**src/rtl/spr_access_ctrl_pkg.sv**
```systemverilog
// rtl/spr_access_ctrl_pkg.sv - SPRN constants, sequencer state encoding and SPRN legality helper
package spr_access_ctrl_pkg;

    localparam int unsigned SPRN_XER  = 1;
    localparam int unsigned SPRN_LR   = 8;
    localparam int unsigned SPRN_CTR  = 9;
    localparam int unsigned SPRN_SRR0 = 26;
    localparam int unsigned SPRN_SRR1 = 27;

    typedef enum logic [1:0] {
        ST_IDLE   = 2'd0,
        ST_EXC_S1 = 2'd1,
        ST_CTR_WB = 2'd2
    } spr_state_e;

    function automatic logic sprn_known(input int unsigned sprn);
        return (sprn == SPRN_XER) || (sprn == SPRN_LR) || (sprn == SPRN_CTR) ||
               (sprn == SPRN_SRR0) || (sprn == SPRN_SRR1);
    endfunction

endpackage

```
**src/rtl/spr_access_ctrl_if.sv**
```systemverilog
// rtl/spr_access_ctrl_if.sv - requester and SPR-file signals of spr_access_ctrl (SPR_ILLEGAL_CHK_EN adds spr_illegal)
interface spr_access_ctrl_if #(
    parameter int DW = 32,
    parameter int AW = 10
);
    logic          exc_req;
    logic [DW-1:0] exc_pc;
    logic [DW-1:0] exc_msr;
    logic          exc_done;
    logic          br_ctr_dec;
    logic          br_done;
    logic          br_ctr_zero;
    logic          br_lr_wr;
    logic [DW-1:0] br_lr_val;
    logic          mt_req;
    logic [AW-1:0] mt_sprn;
    logic [DW-1:0] mt_data;
    logic          mt_gnt;
    logic          mf_req;
    logic [AW-1:0] mf_sprn;
    logic          mf_gnt;
    logic [DW-1:0] mf_data;
    logic          spr_wr;
    logic [AW-1:0] spr_waddr;
    logic [DW-1:0] spr_wd;
    logic          lr_wr;
    logic [DW-1:0] lr_wd;
    logic [AW-1:0] spr_raddr;
    logic [DW-1:0] spr_rd;
`ifdef SPR_ILLEGAL_CHK_EN
    logic          spr_illegal;
`endif

    modport master (
        output exc_req, exc_pc, exc_msr, br_ctr_dec, br_lr_wr, br_lr_val,
               mt_req, mt_sprn, mt_data, mf_req, mf_sprn, spr_rd,
        input  exc_done, br_done, br_ctr_zero, mt_gnt, mf_gnt, mf_data,
               spr_wr, spr_waddr, spr_wd, lr_wr, lr_wd, spr_raddr
`ifdef SPR_ILLEGAL_CHK_EN
        , input spr_illegal
`endif
    );

    modport slave (
        input  exc_req, exc_pc, exc_msr, br_ctr_dec, br_lr_wr, br_lr_val,
               mt_req, mt_sprn, mt_data, mf_req, mf_sprn, spr_rd,
        output exc_done, br_done, br_ctr_zero, mt_gnt, mf_gnt, mf_data,
               spr_wr, spr_waddr, spr_wd, lr_wr, lr_wd, spr_raddr
`ifdef SPR_ILLEGAL_CHK_EN
        , output spr_illegal
`endif
    );

endinterface

```
**src/rtl/spr_access_ctrl_rr_arb2.sv**
```systemverilog
// rtl/spr_access_ctrl_rr_arb2.sv - two-way round-robin arbiter, the requester not granted last wins
module spr_rr_arb2 (
    input  logic clk,
    input  logic rst_n,
    input  logic req_a,
    input  logic req_b,
    output logic gnt_a,
    output logic gnt_b
);
    logic rr_last;  // 1: a was granted last, 0: b was (or nothing yet)

    assign gnt_a = req_a && (!req_b || !rr_last);
    assign gnt_b = req_b && !gnt_a;

    always_ff @(posedge clk or negedge rst_n) begin
        if (!rst_n) begin
            rr_last <= 1'b0;
        end else if (gnt_a) begin
            rr_last <= 1'b1;
        end else if (gnt_b) begin
            rr_last <= 1'b0;
        end
    end

endmodule

```
**src/rtl/spr_access_ctrl.sv**
```systemverilog
// rtl/spr_access_ctrl.sv - SPR port sequencer/arbiter; SPR_ILLEGAL_CHK_EN adds the spr_illegal output
module spr_access_ctrl
    import spr_access_ctrl_pkg::*;
#(
    parameter int DW = 32,
    parameter int AW = 10
) (
    input  logic             clk,
    input  logic             rst_n,
    spr_access_ctrl_if.slave bus
);
    localparam logic [AW-1:0] A_LR   = AW'(SPRN_LR);
    localparam logic [AW-1:0] A_CTR  = AW'(SPRN_CTR);
    localparam logic [AW-1:0] A_SRR0 = AW'(SPRN_SRR0);
    localparam logic [AW-1:0] A_SRR1 = AW'(SPRN_SRR1);

    spr_state_e    state, state_nxt;
    logic [DW-1:0] ctr_q;
    logic          arb_en, mt_req_v, mf_req_v, mt_gnt, mf_gnt, mt_bad, mf_bad;

    // An LR update on the dedicated port owns LR this cycle; pipeline LR accesses wait.
    assign arb_en   = (state == ST_IDLE) && !bus.exc_req && !bus.br_ctr_dec;
    assign mt_req_v = arb_en && bus.mt_req && !(bus.br_lr_wr && (bus.mt_sprn == A_LR));
    assign mf_req_v = arb_en && bus.mf_req && !(bus.br_lr_wr && (bus.mf_sprn == A_LR));

    spr_rr_arb2 u_arb (
        .clk   (clk),
        .rst_n (rst_n),
        .req_a (mt_req_v),
        .req_b (mf_req_v),
        .gnt_a (mt_gnt),
        .gnt_b (mf_gnt)
    );

`ifdef SPR_ILLEGAL_CHK_EN
    assign mt_bad          = !sprn_known(32'(bus.mt_sprn));
    assign mf_bad          = !sprn_known(32'(bus.mf_sprn));
    assign bus.spr_illegal = (mt_gnt && mt_bad) || (mf_gnt && mf_bad);
`else
    assign mt_bad = 1'b0;
    assign mf_bad = 1'b0;
`endif

    assign bus.mt_gnt = mt_gnt;
    assign bus.mf_gnt = mf_gnt;
    assign bus.lr_wr  = bus.br_lr_wr;
    assign bus.lr_wd  = bus.br_lr_wr ? bus.br_lr_val : '0;

    always_ff @(posedge clk or negedge rst_n) begin
        if (!rst_n) begin
            state <= ST_IDLE;
        end else begin
            state <= state_nxt;
        end
    end

    always_ff @(posedge clk or negedge rst_n) begin
        if (!rst_n) begin
            ctr_q <= '0;
        end else if ((state == ST_IDLE) && !bus.exc_req && bus.br_ctr_dec) begin
            ctr_q <= bus.spr_rd;
        end
    end

    always_comb begin
        state_nxt = state;
        case (state)
            ST_IDLE: begin
                if (bus.exc_req) begin
                    state_nxt = ST_EXC_S1;
                end else if (bus.br_ctr_dec) begin
                    state_nxt = ST_CTR_WB;
                end
            end
            default: state_nxt = ST_IDLE;
        endcase
    end

    always_comb begin
        bus.exc_done    = 1'b0;
        bus.br_done     = 1'b0;
        bus.br_ctr_zero = 1'b0;
        bus.mf_data     = '0;
        bus.spr_wr      = 1'b0;
        bus.spr_waddr   = '0;
        bus.spr_wd      = '0;
        bus.spr_raddr   = '0;
        case (state)
            ST_IDLE: begin
                if (bus.exc_req) begin
                    bus.spr_wr    = 1'b1;
                    bus.spr_waddr = A_SRR0;
                    bus.spr_wd    = bus.exc_pc;
                end else if (bus.br_ctr_dec) begin
                    bus.spr_raddr = A_CTR;
                end else if (mt_gnt) begin
                    if (!mt_bad) begin
                        bus.spr_wr    = 1'b1;
                        bus.spr_waddr = bus.mt_sprn;
                        bus.spr_wd    = bus.mt_data;
                    end
                end else if (mf_gnt) begin
                    bus.spr_raddr = bus.mf_sprn;
                    if (!mf_bad) begin
                        bus.mf_data = bus.spr_rd;
                    end
                end
            end
            ST_EXC_S1: begin
                bus.spr_wr    = 1'b1;
                bus.spr_waddr = A_SRR1;
                bus.spr_wd    = bus.exc_msr;
                bus.exc_done  = 1'b1;
            end
            ST_CTR_WB: begin
                bus.spr_wr      = 1'b1;
                bus.spr_waddr   = A_CTR;
                bus.spr_wd      = ctr_q - DW'(1);
                bus.br_done     = 1'b1;
                bus.br_ctr_zero = (ctr_q == DW'(1));
            end
            default: ;
        endcase
    end

endmodule
```
**src/flat_wrapper.sv**
```systemverilog
// flat-port wrapper written by rule: the top's interface ports become plain ports
module spr_access_ctrl_flat import spr_access_ctrl_pkg::*;
#(
    parameter int DW = 32,
    parameter int AW = 10
)
  (clk, rst_n, bus_exc_req, bus_exc_pc, bus_exc_msr, bus_br_ctr_dec, bus_br_lr_wr, bus_br_lr_val, bus_mt_req, bus_mt_sprn, bus_mt_data, bus_mf_req, bus_mf_sprn, bus_spr_rd, bus_exc_done, bus_br_done, bus_br_ctr_zero, bus_mt_gnt, bus_mf_gnt, bus_mf_data, bus_spr_wr, bus_spr_waddr, bus_spr_wd, bus_lr_wr, bus_lr_wd, bus_spr_raddr);
  spr_access_ctrl_if #(.DW(DW), .AW(AW)) bus_i ();
  input  logic clk;
  input  logic rst_n;
  input wire logic [$bits(bus_i.exc_req)-1:0] bus_exc_req;
  input wire logic [$bits(bus_i.exc_pc)-1:0] bus_exc_pc;
  input wire logic [$bits(bus_i.exc_msr)-1:0] bus_exc_msr;
  input wire logic [$bits(bus_i.br_ctr_dec)-1:0] bus_br_ctr_dec;
  input wire logic [$bits(bus_i.br_lr_wr)-1:0] bus_br_lr_wr;
  input wire logic [$bits(bus_i.br_lr_val)-1:0] bus_br_lr_val;
  input wire logic [$bits(bus_i.mt_req)-1:0] bus_mt_req;
  input wire logic [$bits(bus_i.mt_sprn)-1:0] bus_mt_sprn;
  input wire logic [$bits(bus_i.mt_data)-1:0] bus_mt_data;
  input wire logic [$bits(bus_i.mf_req)-1:0] bus_mf_req;
  input wire logic [$bits(bus_i.mf_sprn)-1:0] bus_mf_sprn;
  input wire logic [$bits(bus_i.spr_rd)-1:0] bus_spr_rd;
  output wire logic [$bits(bus_i.exc_done)-1:0] bus_exc_done;
  output wire logic [$bits(bus_i.br_done)-1:0] bus_br_done;
  output wire logic [$bits(bus_i.br_ctr_zero)-1:0] bus_br_ctr_zero;
  output wire logic [$bits(bus_i.mt_gnt)-1:0] bus_mt_gnt;
  output wire logic [$bits(bus_i.mf_gnt)-1:0] bus_mf_gnt;
  output wire logic [$bits(bus_i.mf_data)-1:0] bus_mf_data;
  output wire logic [$bits(bus_i.spr_wr)-1:0] bus_spr_wr;
  output wire logic [$bits(bus_i.spr_waddr)-1:0] bus_spr_waddr;
  output wire logic [$bits(bus_i.spr_wd)-1:0] bus_spr_wd;
  output wire logic [$bits(bus_i.lr_wr)-1:0] bus_lr_wr;
  output wire logic [$bits(bus_i.lr_wd)-1:0] bus_lr_wd;
  output wire logic [$bits(bus_i.spr_raddr)-1:0] bus_spr_raddr;
  assign bus_i.exc_req = bus_exc_req;
  assign bus_i.exc_pc = bus_exc_pc;
  assign bus_i.exc_msr = bus_exc_msr;
  assign bus_i.br_ctr_dec = bus_br_ctr_dec;
  assign bus_i.br_lr_wr = bus_br_lr_wr;
  assign bus_i.br_lr_val = bus_br_lr_val;
  assign bus_i.mt_req = bus_mt_req;
  assign bus_i.mt_sprn = bus_mt_sprn;
  assign bus_i.mt_data = bus_mt_data;
  assign bus_i.mf_req = bus_mf_req;
  assign bus_i.mf_sprn = bus_mf_sprn;
  assign bus_i.spr_rd = bus_spr_rd;
  assign bus_exc_done = bus_i.exc_done;
  assign bus_br_done = bus_i.br_done;
  assign bus_br_ctr_zero = bus_i.br_ctr_zero;
  assign bus_mt_gnt = bus_i.mt_gnt;
  assign bus_mf_gnt = bus_i.mf_gnt;
  assign bus_mf_data = bus_i.mf_data;
  assign bus_spr_wr = bus_i.spr_wr;
  assign bus_spr_waddr = bus_i.spr_waddr;
  assign bus_spr_wd = bus_i.spr_wd;
  assign bus_lr_wr = bus_i.lr_wr;
  assign bus_lr_wd = bus_i.lr_wd;
  assign bus_spr_raddr = bus_i.spr_raddr;
  spr_access_ctrl #(.DW(DW), .AW(AW)) u_core (.clk(clk), .rst_n(rst_n), .bus(bus_i));
endmodule
```
**config.mk**
```make
export PLATFORM = ihp-sg13g2
export DESIGN_NAME = spr_access_ctrl_flat
export DESIGN_NICKNAME = d
export VERILOG_FILES = /design/src/rtl/spr_access_ctrl_pkg.sv /design/src/rtl/spr_access_ctrl_if.sv /design/src/rtl/spr_access_ctrl_rr_arb2.sv /design/src/rtl/spr_access_ctrl.sv /design/src/flat_wrapper.sv
export SDC_FILE = /design/constraint.sdc
export NUM_CORES = 1
export LEC_CHECK = 0
export BUFFER_PORTS_ARGS = -buffer_cell sg13g2_buf_2
export CORE_ASPECT_RATIO = 0.6
export CORE_MARGIN = 25
export CORE_UTILIZATION = 45
export DETAILED_ROUTE_END_ITERATION = 8
export GPL_ROUTABILITY_DRIVEN = 0
export PLACE_DENSITY = 0.88
export SLEW_MARGIN = 20
export SYNTH_ARGS = -nofsm -noshare
export SYNTH_HDL_FRONTEND = slang
export SYNTH_HIERARCHICAL = 1
export SYNTH_SLANG_ARGS = --single-unit
```
**constraint.sdc**
```tcl
create_clock -name clk -period 6.7 [get_ports clk]
set_input_delay 1.675 -clock clk [delete_from_list [all_inputs] [get_ports clk]]
set_output_delay 1.675 -clock clk [all_outputs]
set_load 0.005 [all_outputs]
```
==> results of run 1 <==
==> routing by layer <==
| layer | share of wire | global-route usage |
|---|---|---|
| Metal5 | 0.0021 | 0 |
| Metal4 | 0.033 | 0.00112 |
| Metal3 | 0.43 | 0.189 |
| Metal2 | 0.54 | 0.298 |
==> sequential cells by signal (all words and copies together), names as in the netlist <==
name and cells:
u_core/ctr_q 32, u_core/state 2, u_core/u_arb/rr_last 1
==> power groups by stage <==
stage | registers, uW | clock network (uW) | logic, uW
after floorplan | 365 | 0 | 122
after CTS | 379 | 160 | 210
after detailed placement | 381 | 0 | 209
after global placement | 378 | 0 | 203
after global routing | 385 | 168 | 230
final | 380 | 159 | 211
==> per-stage QoR <==
step	setup slack [ns]	utilization	hold WS, ns
global route	0.845	0.688	0.338
detailed placement	1.15	0.669	0.310
finish	1.09	0.688	0.324
CTS	1.14	0.688	0.316
floorplan	1.97	-	0.277
global placement	1.40	0.669	0.297
==> final timing paths <==
check / from / to / slack, ns / depth (start not counted)
max reg2reg: u_core/state[0] / u_core/ctr_q[1] / 5.05 / 5
max in group asynchronous: rst_n / u_core/ctr_q[25] / 4.07 / 5
min: u_core/u_arb/rr_last / u_core/u_arb/rr_last / 0.32 / 2
max: bus_exc_req / bus_spr_wd[10] / 1.09 / 14
min reg2reg: u_core/u_arb/rr_last / u_core/u_arb/rr_last / 0.32 / 2
min in group asynchronous: rst_n / u_core/ctr_q[1] / 1.69 / 1
==> cell families after synthesis <==
logic type | count (synthesis) | share of synthesized area
XOR/XNOR | 24 | 0.0582
AND/OR/NAND/NOR | 203 | 0.321
buffers and inverters | 54 | 0.0840
flip-flops | 35 | 0.287
AO/OA/AOI/OAI | 83 | 0.153
multiplexers | 32 | 0.0974
==> area by class of cell <==
type	instances	area, sq um	area share
Clock buffer	9	212	0.0239
Clock inverter	5	27.2	0.00307
Inverter	12	65.3	0.00736
Multi-Input combinational cell	342	3760	0.424
Sequential cell	35	1710	0.193
Timing Repair Buffer	348	3090	0.348
==> cell usage after synthesis, types with 3 or more instances <==
library cell  count
buf_2             9
dfrbpq_1         35
nand3_1           5
a22oi_1           9
inv_1            12
and3_1            3
nor2b_1          15
buf_1            22
nor3_2            3
a21oi_1          13
and2_1          104
nor3_1           13
xnor2_1          18
nand3b_1          6
buf_4             7
buf_8             4
nand4_1           7
nor4_1            9
xor2_1            6
mux2_1           31
nand2b_1          4
o21ai_1          34
nor2_1           16
nand2_1          12
a221oi_1         26
==> critical path: cells and delay by family <==
family,cells,cell delay [ns]
AND/OR/NAND/NOR,5,1.12
buffers and inverters,6,0.83
AO/OA/AOI/OAI,3,0.31
==> results.sh, run 1 <==
export IMPL_synth_area_per_cell_sq_um=13.9
export IMPL_swShare=0.258
export IMPL_taps=0
export IMPL_drv_fanout=0
export IMPL_end_kind="output pin"
export IMPL_num_io_pins=310
export IMPL_setup_tns_ns=0
export IMPL_design_area_sq_um=8870
export IMPL_grt_pass1_wl_microns=36000
export IMPL_critPathMostFrequentCell="buf_1"
export IMPL_crit_fanout=8
export IMPL_ys_warnings_count=5
export IMPL_cts_sinks=35
export IMPL_mostFrequentLayoutCells="309 x buf_2, 104 x and2_1, 39 x buf_1"
export IMPL_wl_per_cell_microns=34.7
export IMPL_finalNetCount=935
export IMPL_drt_first_pass_iters=4
export IMPL_die_area_sq_um=27700
export IMPL_crit_required_ns=5.03
export IMPL_cts_tree="built"
export IMPL_wl_metal3_microns=11200
export IMPL_finalPower_uw=751
export IMPL_antenna_left=0
export IMPL_path_cells="buf_2 > nor3_1 > nor2b_1 > and3_1 > inv_1 > a21oi_1 > nor2b_1 > and2_1 > buf_1 > buf_1 > buf_1 > a221oi_1 > o21ai_1 > buf_2"
export IMPL_ir_worst_vdd_uv=1820
export IMPL_cts_setup_buffers=0
export IMPL_drive_gt1_frac=0.433
export IMPL_finalNonFillerCells=751
export IMPL_coreArea_sq_um=12900
export IMPL_grt_pass1_vias=4496
export IMPL_fin_crit_ns=5.61
export IMPL_grt_overflow_total=0
export IMPL_cp_data_arrival_time_ns=3.93
export IMPL_synth_top_area_frac=0.287
export IMPL_min_path_type="reg -> reg"
export IMPL_max_slew_margin=0.791
export IMPL_hold_violations=0
export IMPL_grtUsageTotal=0.119
export IMPL_tightest_slew_ns=0.523
export IMPL_min_period_over_period=0.837
export IMPL_die_w_microns=199
export IMPL_place_detailed_hpwl_microns=23400
export IMPL_finalSetupViolations=0
export IMPL_outcome="completed"
export IMPL_grt_max_degree=9
export IMPL_cts_root_buf="buf_8"
export IMPL_p_leak_uw=0.325
export IMPL_drv_slew=0
export IMPL_power_density_nw_per_um2=84.6
export IMPL_path_clk_slew_ns=0.03
export IMPL_rsz0062_at_grt="no"
export IMPL_route_metal4_wl_microns=866
export IMPL_syn_num_nets=618
export IMPL_ys_seq_area_frac=0.287
export IMPL_antenna_found_initial=0
export IMPL_numCtsBuffers=9
export IMPL_cts_hold_buf=0
export IMPL_start_util=0.464
export IMPL_routed_wl_microns=26100
export IMPL_fin_skew_ns=0.00265
export IMPL_numPortBuffers=309
export IMPL_p_comb_frac=0.282
export IMPL_drtIter0Drc=310
export IMPL_row_count=23
export IMPL_clockPowerShare=0.212
export IMPL_diodes=0
export IMPL_layout_commonest_cell="buf_2"
export IMPL_synth_cells=431
export IMPL_synthTopCellsByArea="dfrbpq_1 29%, and2_1 16%, mux2_1 9.4%, a221oi_1 6.3%, o21ai_1 5.2%"
export IMPL_clk_path_buf_depth=2
export IMPL_drt_metal2_wl_microns=14000
export IMPL_htreeDepth=3
export IMPL_cts_resized=0
export IMPL_startpoint_type="input pin"
export IMPL_path_class="in -> out"
export IMPL_drv_cap=0
export IMPL_synthesis_area_sq_um=5980
export IMPL_p_int_uw=557
export IMPL_clock_latency_ns=0.17
export IMPL_detail_route_vias_per_cell=5.87
export IMPL_slowest_delay_ns=0.29
export IMPL_fmax_mhz=178
export IMPL_die_y_microns=139
export IMPL_yosys_register_bits=35
export IMPL_pwr_share_seq=0.506
export IMPL_yosysUniqueCellTypes=31
export IMPL_p_sw_uw=193
export IMPL_area_growth_pct=48.3
export IMPL_synth_top_area_cell="dfrbpq_1"
export IMPL_critical_path_slowest_cell="nor3_1"
export IMPL_nFillCells=645
export IMPL_synthFlopType="dfrbpq_1"
export IMPL_drc=0
export IMPL_dp_cells=737
export IMPL_vias=4409
export IMPL_placed_area_sq_um=8630
Power figures use the tool's default switching activity.
==> run 2: changes to the inputs <==
--- a/config.mk
+++ b/config.mk
@@ -8,10 +8,10 @@
 export BUFFER_PORTS_ARGS = -buffer_cell sg13g2_buf_2
 export CORE_ASPECT_RATIO = 0.6
 export CORE_MARGIN = 25
-export CORE_UTILIZATION = 45
+export CORE_UTILIZATION = 42
 export DETAILED_ROUTE_END_ITERATION = 8
 export GPL_ROUTABILITY_DRIVEN = 0
-export PLACE_DENSITY = 0.88
+export PLACE_DENSITY = 0.82
 export SLEW_MARGIN = 20
 export SYNTH_ARGS = -nofsm -noshare
 export SYNTH_HDL_FRONTEND = slang
==> constraint.sdc (replaced) <==
create_clock -name clk -period 5.7 [get_ports clk]
set_input_delay 1.425 -clock clk [delete_from_list [all_inputs] [get_ports clk]]
set_output_delay 1.425 -clock clk [all_outputs]
set_load 0.005 [all_outputs]
==> results.sh, run 2 (same netlist as run 1, synthesis figures left out) <==
export IMPL_die_w_microns=204
export IMPL_max_slew_margin=0.803
export IMPL_numCtsBuffers=9
export IMPL_min_path_type="reg -> reg"
export IMPL_cts_root_buf="buf_8"
export IMPL_clock_latency_ns=0.17
export IMPL_fmax_mhz=197
export IMPL_ir_worst_vdd_uv=1180
export IMPL_critical_path_slowest_cell="nor3_1"
export IMPL_end_kind="output pin"
export IMPL_worst_path_stages=14
export IMPL_p_leak_uw=0.381
export IMPL_grt_overflow_total=0
export IMPL_antenna_left=0
export IMPL_die_area_sq_um=29100
export IMPL_antenna_found_initial=0
export IMPL_whs_path_depth=2
export IMPL_area_growth_pct=48.7
export IMPL_diodes=0
export IMPL_finalNetCount=938
export IMPL_vias=4438
export IMPL_min_period_over_period=0.889
export IMPL_cts_tree="built"
export IMPL_drc=0
export IMPL_die_y_microns=142
export IMPL_crit_fanout=8
export IMPL_drv_slew=0
export IMPL_cp_startpoint="bus_exc_req"
export IMPL_layout_commonest_cell="buf_2"
export IMPL_detail_route_vias_per_cell=5.89
export IMPL_routed_wl_microns=26000
export IMPL_cp_top_family="simple AND/OR/NAND/NOR gates"
export IMPL_grtUsageTotal=0.113
export IMPL_largest_reg_flops=32
export IMPL_cts_setup_buffers=0
export IMPL_slowest_delay_ns=0.29
export IMPL_rsz0062_at_grt="no"
export IMPL_coreArea_sq_um=13900
export IMPL_cts_hold_buf=0
export IMPL_grt_pass1_wl_microns=35800
export IMPL_reg2reg_from="u_core/state[0]"
export IMPL_numPortBuffers=309
export IMPL_taps=0
export IMPL_wl_per_cell_microns=34.4
export IMPL_htreeDepth=3
export IMPL_drive_gt1_frac=0.431
export IMPL_design_area_sq_um=8890
export IMPL_row_count=24
export IMPL_placed_area_sq_um=8650
export IMPL_reg2reg_slack_ns=4.06
export IMPL_cts_sinks=35
export IMPL_critPathMostFrequentCell="buf_1"
export IMPL_crit_required_ns=4.28
export IMPL_drtIter0Drc=320
export IMPL_path_class="in -> out"
export IMPL_drv_cap=0
export IMPL_crit_end="bus_spr_wd[13]"
export IMPL_largestRegisters="u_core/ctr_q: 32 flops, u_core/state: 2 flops, u_core/u_arb/rr_last: 1 flops"
export IMPL_fin_crit_ns=5.07
export IMPL_path_clk_slew_ns=0.03
export IMPL_r2r_cells=5
export IMPL_hold_violations=0
export IMPL_setup_tns_ns=0
export IMPL_tightest_slew_ns=0.493
export IMPL_drv_fanout=0
export IMPL_start_util=0.429
export IMPL_mostFrequentLayoutCells="309 x buf_2, 104 x and2_1, 42 x buf_1"
export IMPL_fin_skew_ns=0.00217
export IMPL_cp_data_arrival_time_ns=3.64
export IMPL_cts_resized=0
export IMPL_grt_pass1_vias=4461
export IMPL_finalPower_uw=886
export IMPL_startpoint_type="input pin"
export IMPL_outcome="completed"
export IMPL_path_buf_inv=6
export IMPL_grt_max_degree=9
export IMPL_place_detailed_hpwl_microns=23200
export IMPL_r2r_end="u_core/ctr_q[7]"
export IMPL_clk_path_buf_depth=2
export IMPL_drt_first_pass_iters=4
export IMPL_finalSetupViolations=0
export IMPL_path_cells="buf_2 > nor3_1 > nor2b_1 > and3_1 > inv_1 > a21oi_1 > nor2b_1 > and2_1 > buf_1 > buf_1 > buf_1 > a221oi_1 > o21ai_1 > buf_2"
export IMPL_num_io_pins=310
export IMPL_power_density_nw_per_um2=99.6
export IMPL_regMostFlops="u_core/ctr_q"
## run 2: cell types whose count changed in the layout (fill, tap and decap cells not counted), sizes merged
cell,previous run,this run
buf,357,360
## run 2: layer usage
metal,wire length (microns),global-route usage,vias up
Metal1,-,-,2177
Metal5,49,0.000835,-
Metal4,849,0.000156,2
Metal2,13300,0.270,2101
Metal3,11800,0.189,158
## run 2: where the power goes
part | total [uW] | switching [uW] | internal [uW]
clock network | 189 | 70.5 | 118
logic | 251 | 115 | 136
registers | 446 | 45.1 | 401
## run 2: final cells by class
cell class	count	area, sq um
clock buffer	9	212
clock inverter	5	27.2
fill	748	5040
inverter	12	65.3
multi-input combinational	342	3760
sequential	35	1710
timing repair buffer	351	3110
## run 2: worst min-delay path: cells and delay by family (launching register included)
kind	cells	cell delay, ns
flops	1	0.19
compound gates	1	0.06
buf+inv	1	0.04
## run 2: metrics by stage
step	setup WS, ns	util	hold slack [ns]	instances
after CTS	0.702	0.638	0.328	754
after detailed placement	0.714	0.621	0.319	740
after global placement	0.897	0.621	0.318	740
after floorplan	1.47	-	0.277	431
after global routing	0.464	0.638	0.350	754
final	0.632	0.638	0.331	754
## run 2: worst min path at each step
stage	from	to	slack [ns]
after floorplan	u_core/u_arb/rr_last	u_core/u_arb/rr_last	0.28
after detailed placement	u_core/u_arb/rr_last	u_core/u_arb/rr_last	0.32
after global placement	u_core/u_arb/rr_last	u_core/u_arb/rr_last	0.32
after CTS	u_core/u_arb/rr_last	u_core/u_arb/rr_last	0.33
final	u_core/u_arb/rr_last	u_core/u_arb/rr_last	0.33
after global routing	u_core/u_arb/rr_last	u_core/u_arb/rr_last	0.35
==> run 3: changes to the inputs <==
--- a/config.mk
+++ b/config.mk
@@ -5,13 +5,15 @@
 export SDC_FILE = /design/constraint.sdc
 export NUM_CORES = 1
 export LEC_CHECK = 0
-export BUFFER_PORTS_ARGS = -buffer_cell sg13g2_buf_2
+export ABC_AREA = 1
+export BUFFER_PORTS_ARGS = -buffer_cell sg13g2_buf_4
 export CORE_ASPECT_RATIO = 0.6
 export CORE_MARGIN = 25
-export CORE_UTILIZATION = 42
+export CORE_UTILIZATION = 43
 export DETAILED_ROUTE_END_ITERATION = 8
 export GPL_ROUTABILITY_DRIVEN = 0
-export PLACE_DENSITY = 0.82
+export PLACE_DENSITY = 0.83
+export REMOVE_ABC_BUFFERS = 1
 export SLEW_MARGIN = 20
 export SYNTH_ARGS = -nofsm -noshare
 export SYNTH_HDL_FRONTEND = slang
==> results.sh, run 3 <==
export IMPL_power_density_nw_per_um2=83.8
export IMPL_slowest_delay_ns=0.32
export IMPL_worst_path_stages=14
export IMPL_synthFlopType="dfrbpq_1"
export IMPL_drive_gt1_frac=0.364
export IMPL_path_buf_inv=5
export IMPL_diodes=0
export IMPL_cts_tree="built"
export IMPL_synth_top_area_frac=0.273
export IMPL_synthTopCellsByArea="dfrbpq_1 27%, nand2_1 19%, inv_1 7.8%, o21ai_1 5.6%, and3_1 5.5%"
export IMPL_holdPathEnd="u_core/ctr_q[4]"
export IMPL_clock_latency_ns=0.17
export IMPL_ir_worst_vdd_uv=2090
export IMPL_path_class="in -> out"
export IMPL_start_util=0.445
export IMPL_max_slew_margin=0.856
export IMPL_p_leak_uw=0.297
export IMPL_coreArea_sq_um=14100
export IMPL_dp_cells=906
export IMPL_path_cells="buf_4 > nand2b_1 > nor2_1 > nand2_1 > a21oi_1 > nand2_2 > inv_1 > nand3_1 > nor2_1 > buf_1 > buf_1 > a221oi_1 > nand2_1 > buf_4"
export IMPL_grt_overflow_total=0
export IMPL_cp_top_family="simple AND/OR/NAND/NOR gates"
export IMPL_die_w_microns=206
export IMPL_drc=0
export IMPL_highest_layer="Metal5"
export IMPL_synth_most_common_cell="nand2_1"
export IMPL_numCtsBuffers=9
export IMPL_ys_warnings_count=5
export IMPL_mostFrequentLayoutCells="309 x buf_4, 167 x nand2_1, 95 x inv_1"
export IMPL_crit_required_ns=4.28
export IMPL_antenna_left=0
export IMPL_wl_metal3_microns=13300
export IMPL_vias=5168
export IMPL_place_detailed_hpwl_microns=26100
export IMPL_taps=0
export IMPL_grtUsageTotal=0.127
export IMPL_clk_path_buf_depth=2
export IMPL_drt_metal2_wl_microns=14800
export IMPL_drv_fanout=0
export IMPL_crit_fanout=8
export IMPL_die_y_microns=144
export IMPL_multi_input_area_sq_um=3750
export IMPL_cts_sinks=35
export IMPL_fin_skew_ns=0.00231
export IMPL_min_path_type="reg -> reg"
export IMPL_cts_root_buf="buf_8"
export IMPL_regMostFlops="u_core/ctr_q"
export IMPL_cts_resized=0
export IMPL_die_area_sq_um=29600
export IMPL_r2r_end="u_core/ctr_q[26]"
export IMPL_cts_hold_buf=0
export IMPL_largestRegisters="u_core/ctr_q: 32 flops, u_core/state: 2 flops, u_core/u_arb/rr_last: 1 flops"
export IMPL_wl_per_cell_microns=31.6
export IMPL_grt_pass1_vias=5141
export IMPL_synthesis_area_sq_um=6280
export IMPL_grt_max_degree=9
export IMPL_yosys_register_bits=35
export IMPL_reg2reg_slack_ns=4.16
export IMPL_drtIter0Drc=371
export IMPL_antenna_found_initial=0
export IMPL_reg2reg_from="u_core/state[0]"
export IMPL_grt_pass1_wl_microns=40700
export IMPL_ys_seq_area_frac=0.273
export IMPL_r2r_cells=8
export IMPL_synth_top_area_cell="dfrbpq_1"
export IMPL_outcome="completed"
export IMPL_layout_commonest_cell="buf_4"
export IMPL_drt_first_pass_iters=4
export IMPL_startpoint_type="input pin"
export IMPL_numPortBuffers=309
export IMPL_detail_route_vias_per_cell=5.62
export IMPL_synthTopCellsByCount="167 x nand2_1, 90 x inv_1, 40 x nor2_1"
export IMPL_seqCellArea_sq_um=1710
export IMPL_synth_cells=584
export IMPL_num_io_pins=310
export IMPL_route_metal4_wl_microns=1010
export IMPL_cp_data_arrival_time_ns=3.51
export IMPL_finalNetCount=1104
export IMPL_fmax_mhz=203
export IMPL_row_count=24
export IMPL_area_growth_pct=76.1
export IMPL_routed_wl_microns=29100
export IMPL_finalSetupViolations=0
export IMPL_synth_area_per_cell_sq_um=10.7
export IMPL_nFillCells=638
export IMPL_tightest_slew_ns=0.360
export IMPL_largest_reg_flops=32
export IMPL_rsz0062_at_grt="no"
export IMPL_htreeDepth=3
export IMPL_drv_cap=0
export IMPL_setup_tns_ns=0
export IMPL_critical_path_slowest_cell="nor2_1"
export IMPL_end_kind="output pin"
export IMPL_cts_setup_buffers=0
export IMPL_hold_violations=0
export IMPL_yosysUniqueCellTypes=28
export IMPL_drv_slew=0
export IMPL_min_period_over_period=0.866
export IMPL_worstHoldStart="u_core/ctr_q[4]"
export IMPL_finalNonFillerCells=920
export IMPL_path_clk_slew_ns=0.03
export IMPL_fin_crit_ns=4.94
export IMPL_whs_path_depth=2
run 3: per-stage QoR:
| stage | power, uW | setup slack, ns | hold slack, ns | cell area (sq um) | utilization |
|---|---|---|---|---|---|
| 4_1_cts | 922 | 0.816 | 0.316 | 11100 | 0.783 |
| 3_5_place_dp | 728 | 0.822 | 0.308 | 10800 | 0.766 |
| 2_1_floorplan | 538 | 0.733 | 0.289 | 5990 | - |
| 6_report | 926 | 0.763 | 0.319 | 11100 | 0.783 |
| 5_1_grt | 967 | 0.525 | 0.342 | 11100 | 0.783 |
| 3_3_place_gp | 716 | 0.955 | 0.301 | 10800 | 0.766 |
run 3: worst max-delay path by stage:
stage | slack, ns | from | end
detailed placement | 0.82 | bus_exc_req | bus_spr_wd[31]
floorplan | 0.73 | bus_exc_req | bus_spr_waddr[0]
global placement | 0.96 | bus_exc_req | bus_spr_wd[31]
global route | 0.53 | bus_exc_req | bus_spr_wd[31]
CTS | 0.82 | bus_exc_req | bus_spr_wd[31]
finish | 0.76 | bus_exc_req | bus_spr_wd[31]
run 3: cell families after synthesis:
| kind of cell | Yosys count | synth area share |
|---|---|---|
| simple gates | 333 | 0.449 |
| xor+xnor | 9 | 0.0208 |
| mux | 1 | 0.00289 |
| compound gates | 78 | 0.125 |
| buf+inv | 128 | 0.129 |
| flops | 35 | 0.273 |
run 3: layer usage:
| metal | up-vias | GRT usage |
|---|---|---|
| Metal1 | 2568 | - |
| Metal2 | 2417 | 0.316 |
| Metal3 | 180 | 0.205 |
| Metal4 | 3 | 0.000774 |
| Metal5 | - | 0 |
run 3: tightest hold or removal path, stage by stage, from the launching register on:
cell and delay, ns:
dfrbpq_1 0.18, inv_2 0.04, o21ai_1 0.06
run 3: layout make-up:
cell class / count / area share
repair buffers: 356 / 0.437
multi-input cells: 421 / 0.339
flip-flops and latches: 35 / 0.155
inverters: 94 / 0.0473
clock buffers: 9 / 0.0192
clock inverters: 5 / 0.00246
run 3: power by group:
part / switching, uW / total [uW] / internal [uW]
Sequential: 24.3 / 417 / 393
Clock: 75.2 / 194 / 118
Combinational: 148 / 315 / 166
Total: 248 / 926 / 677
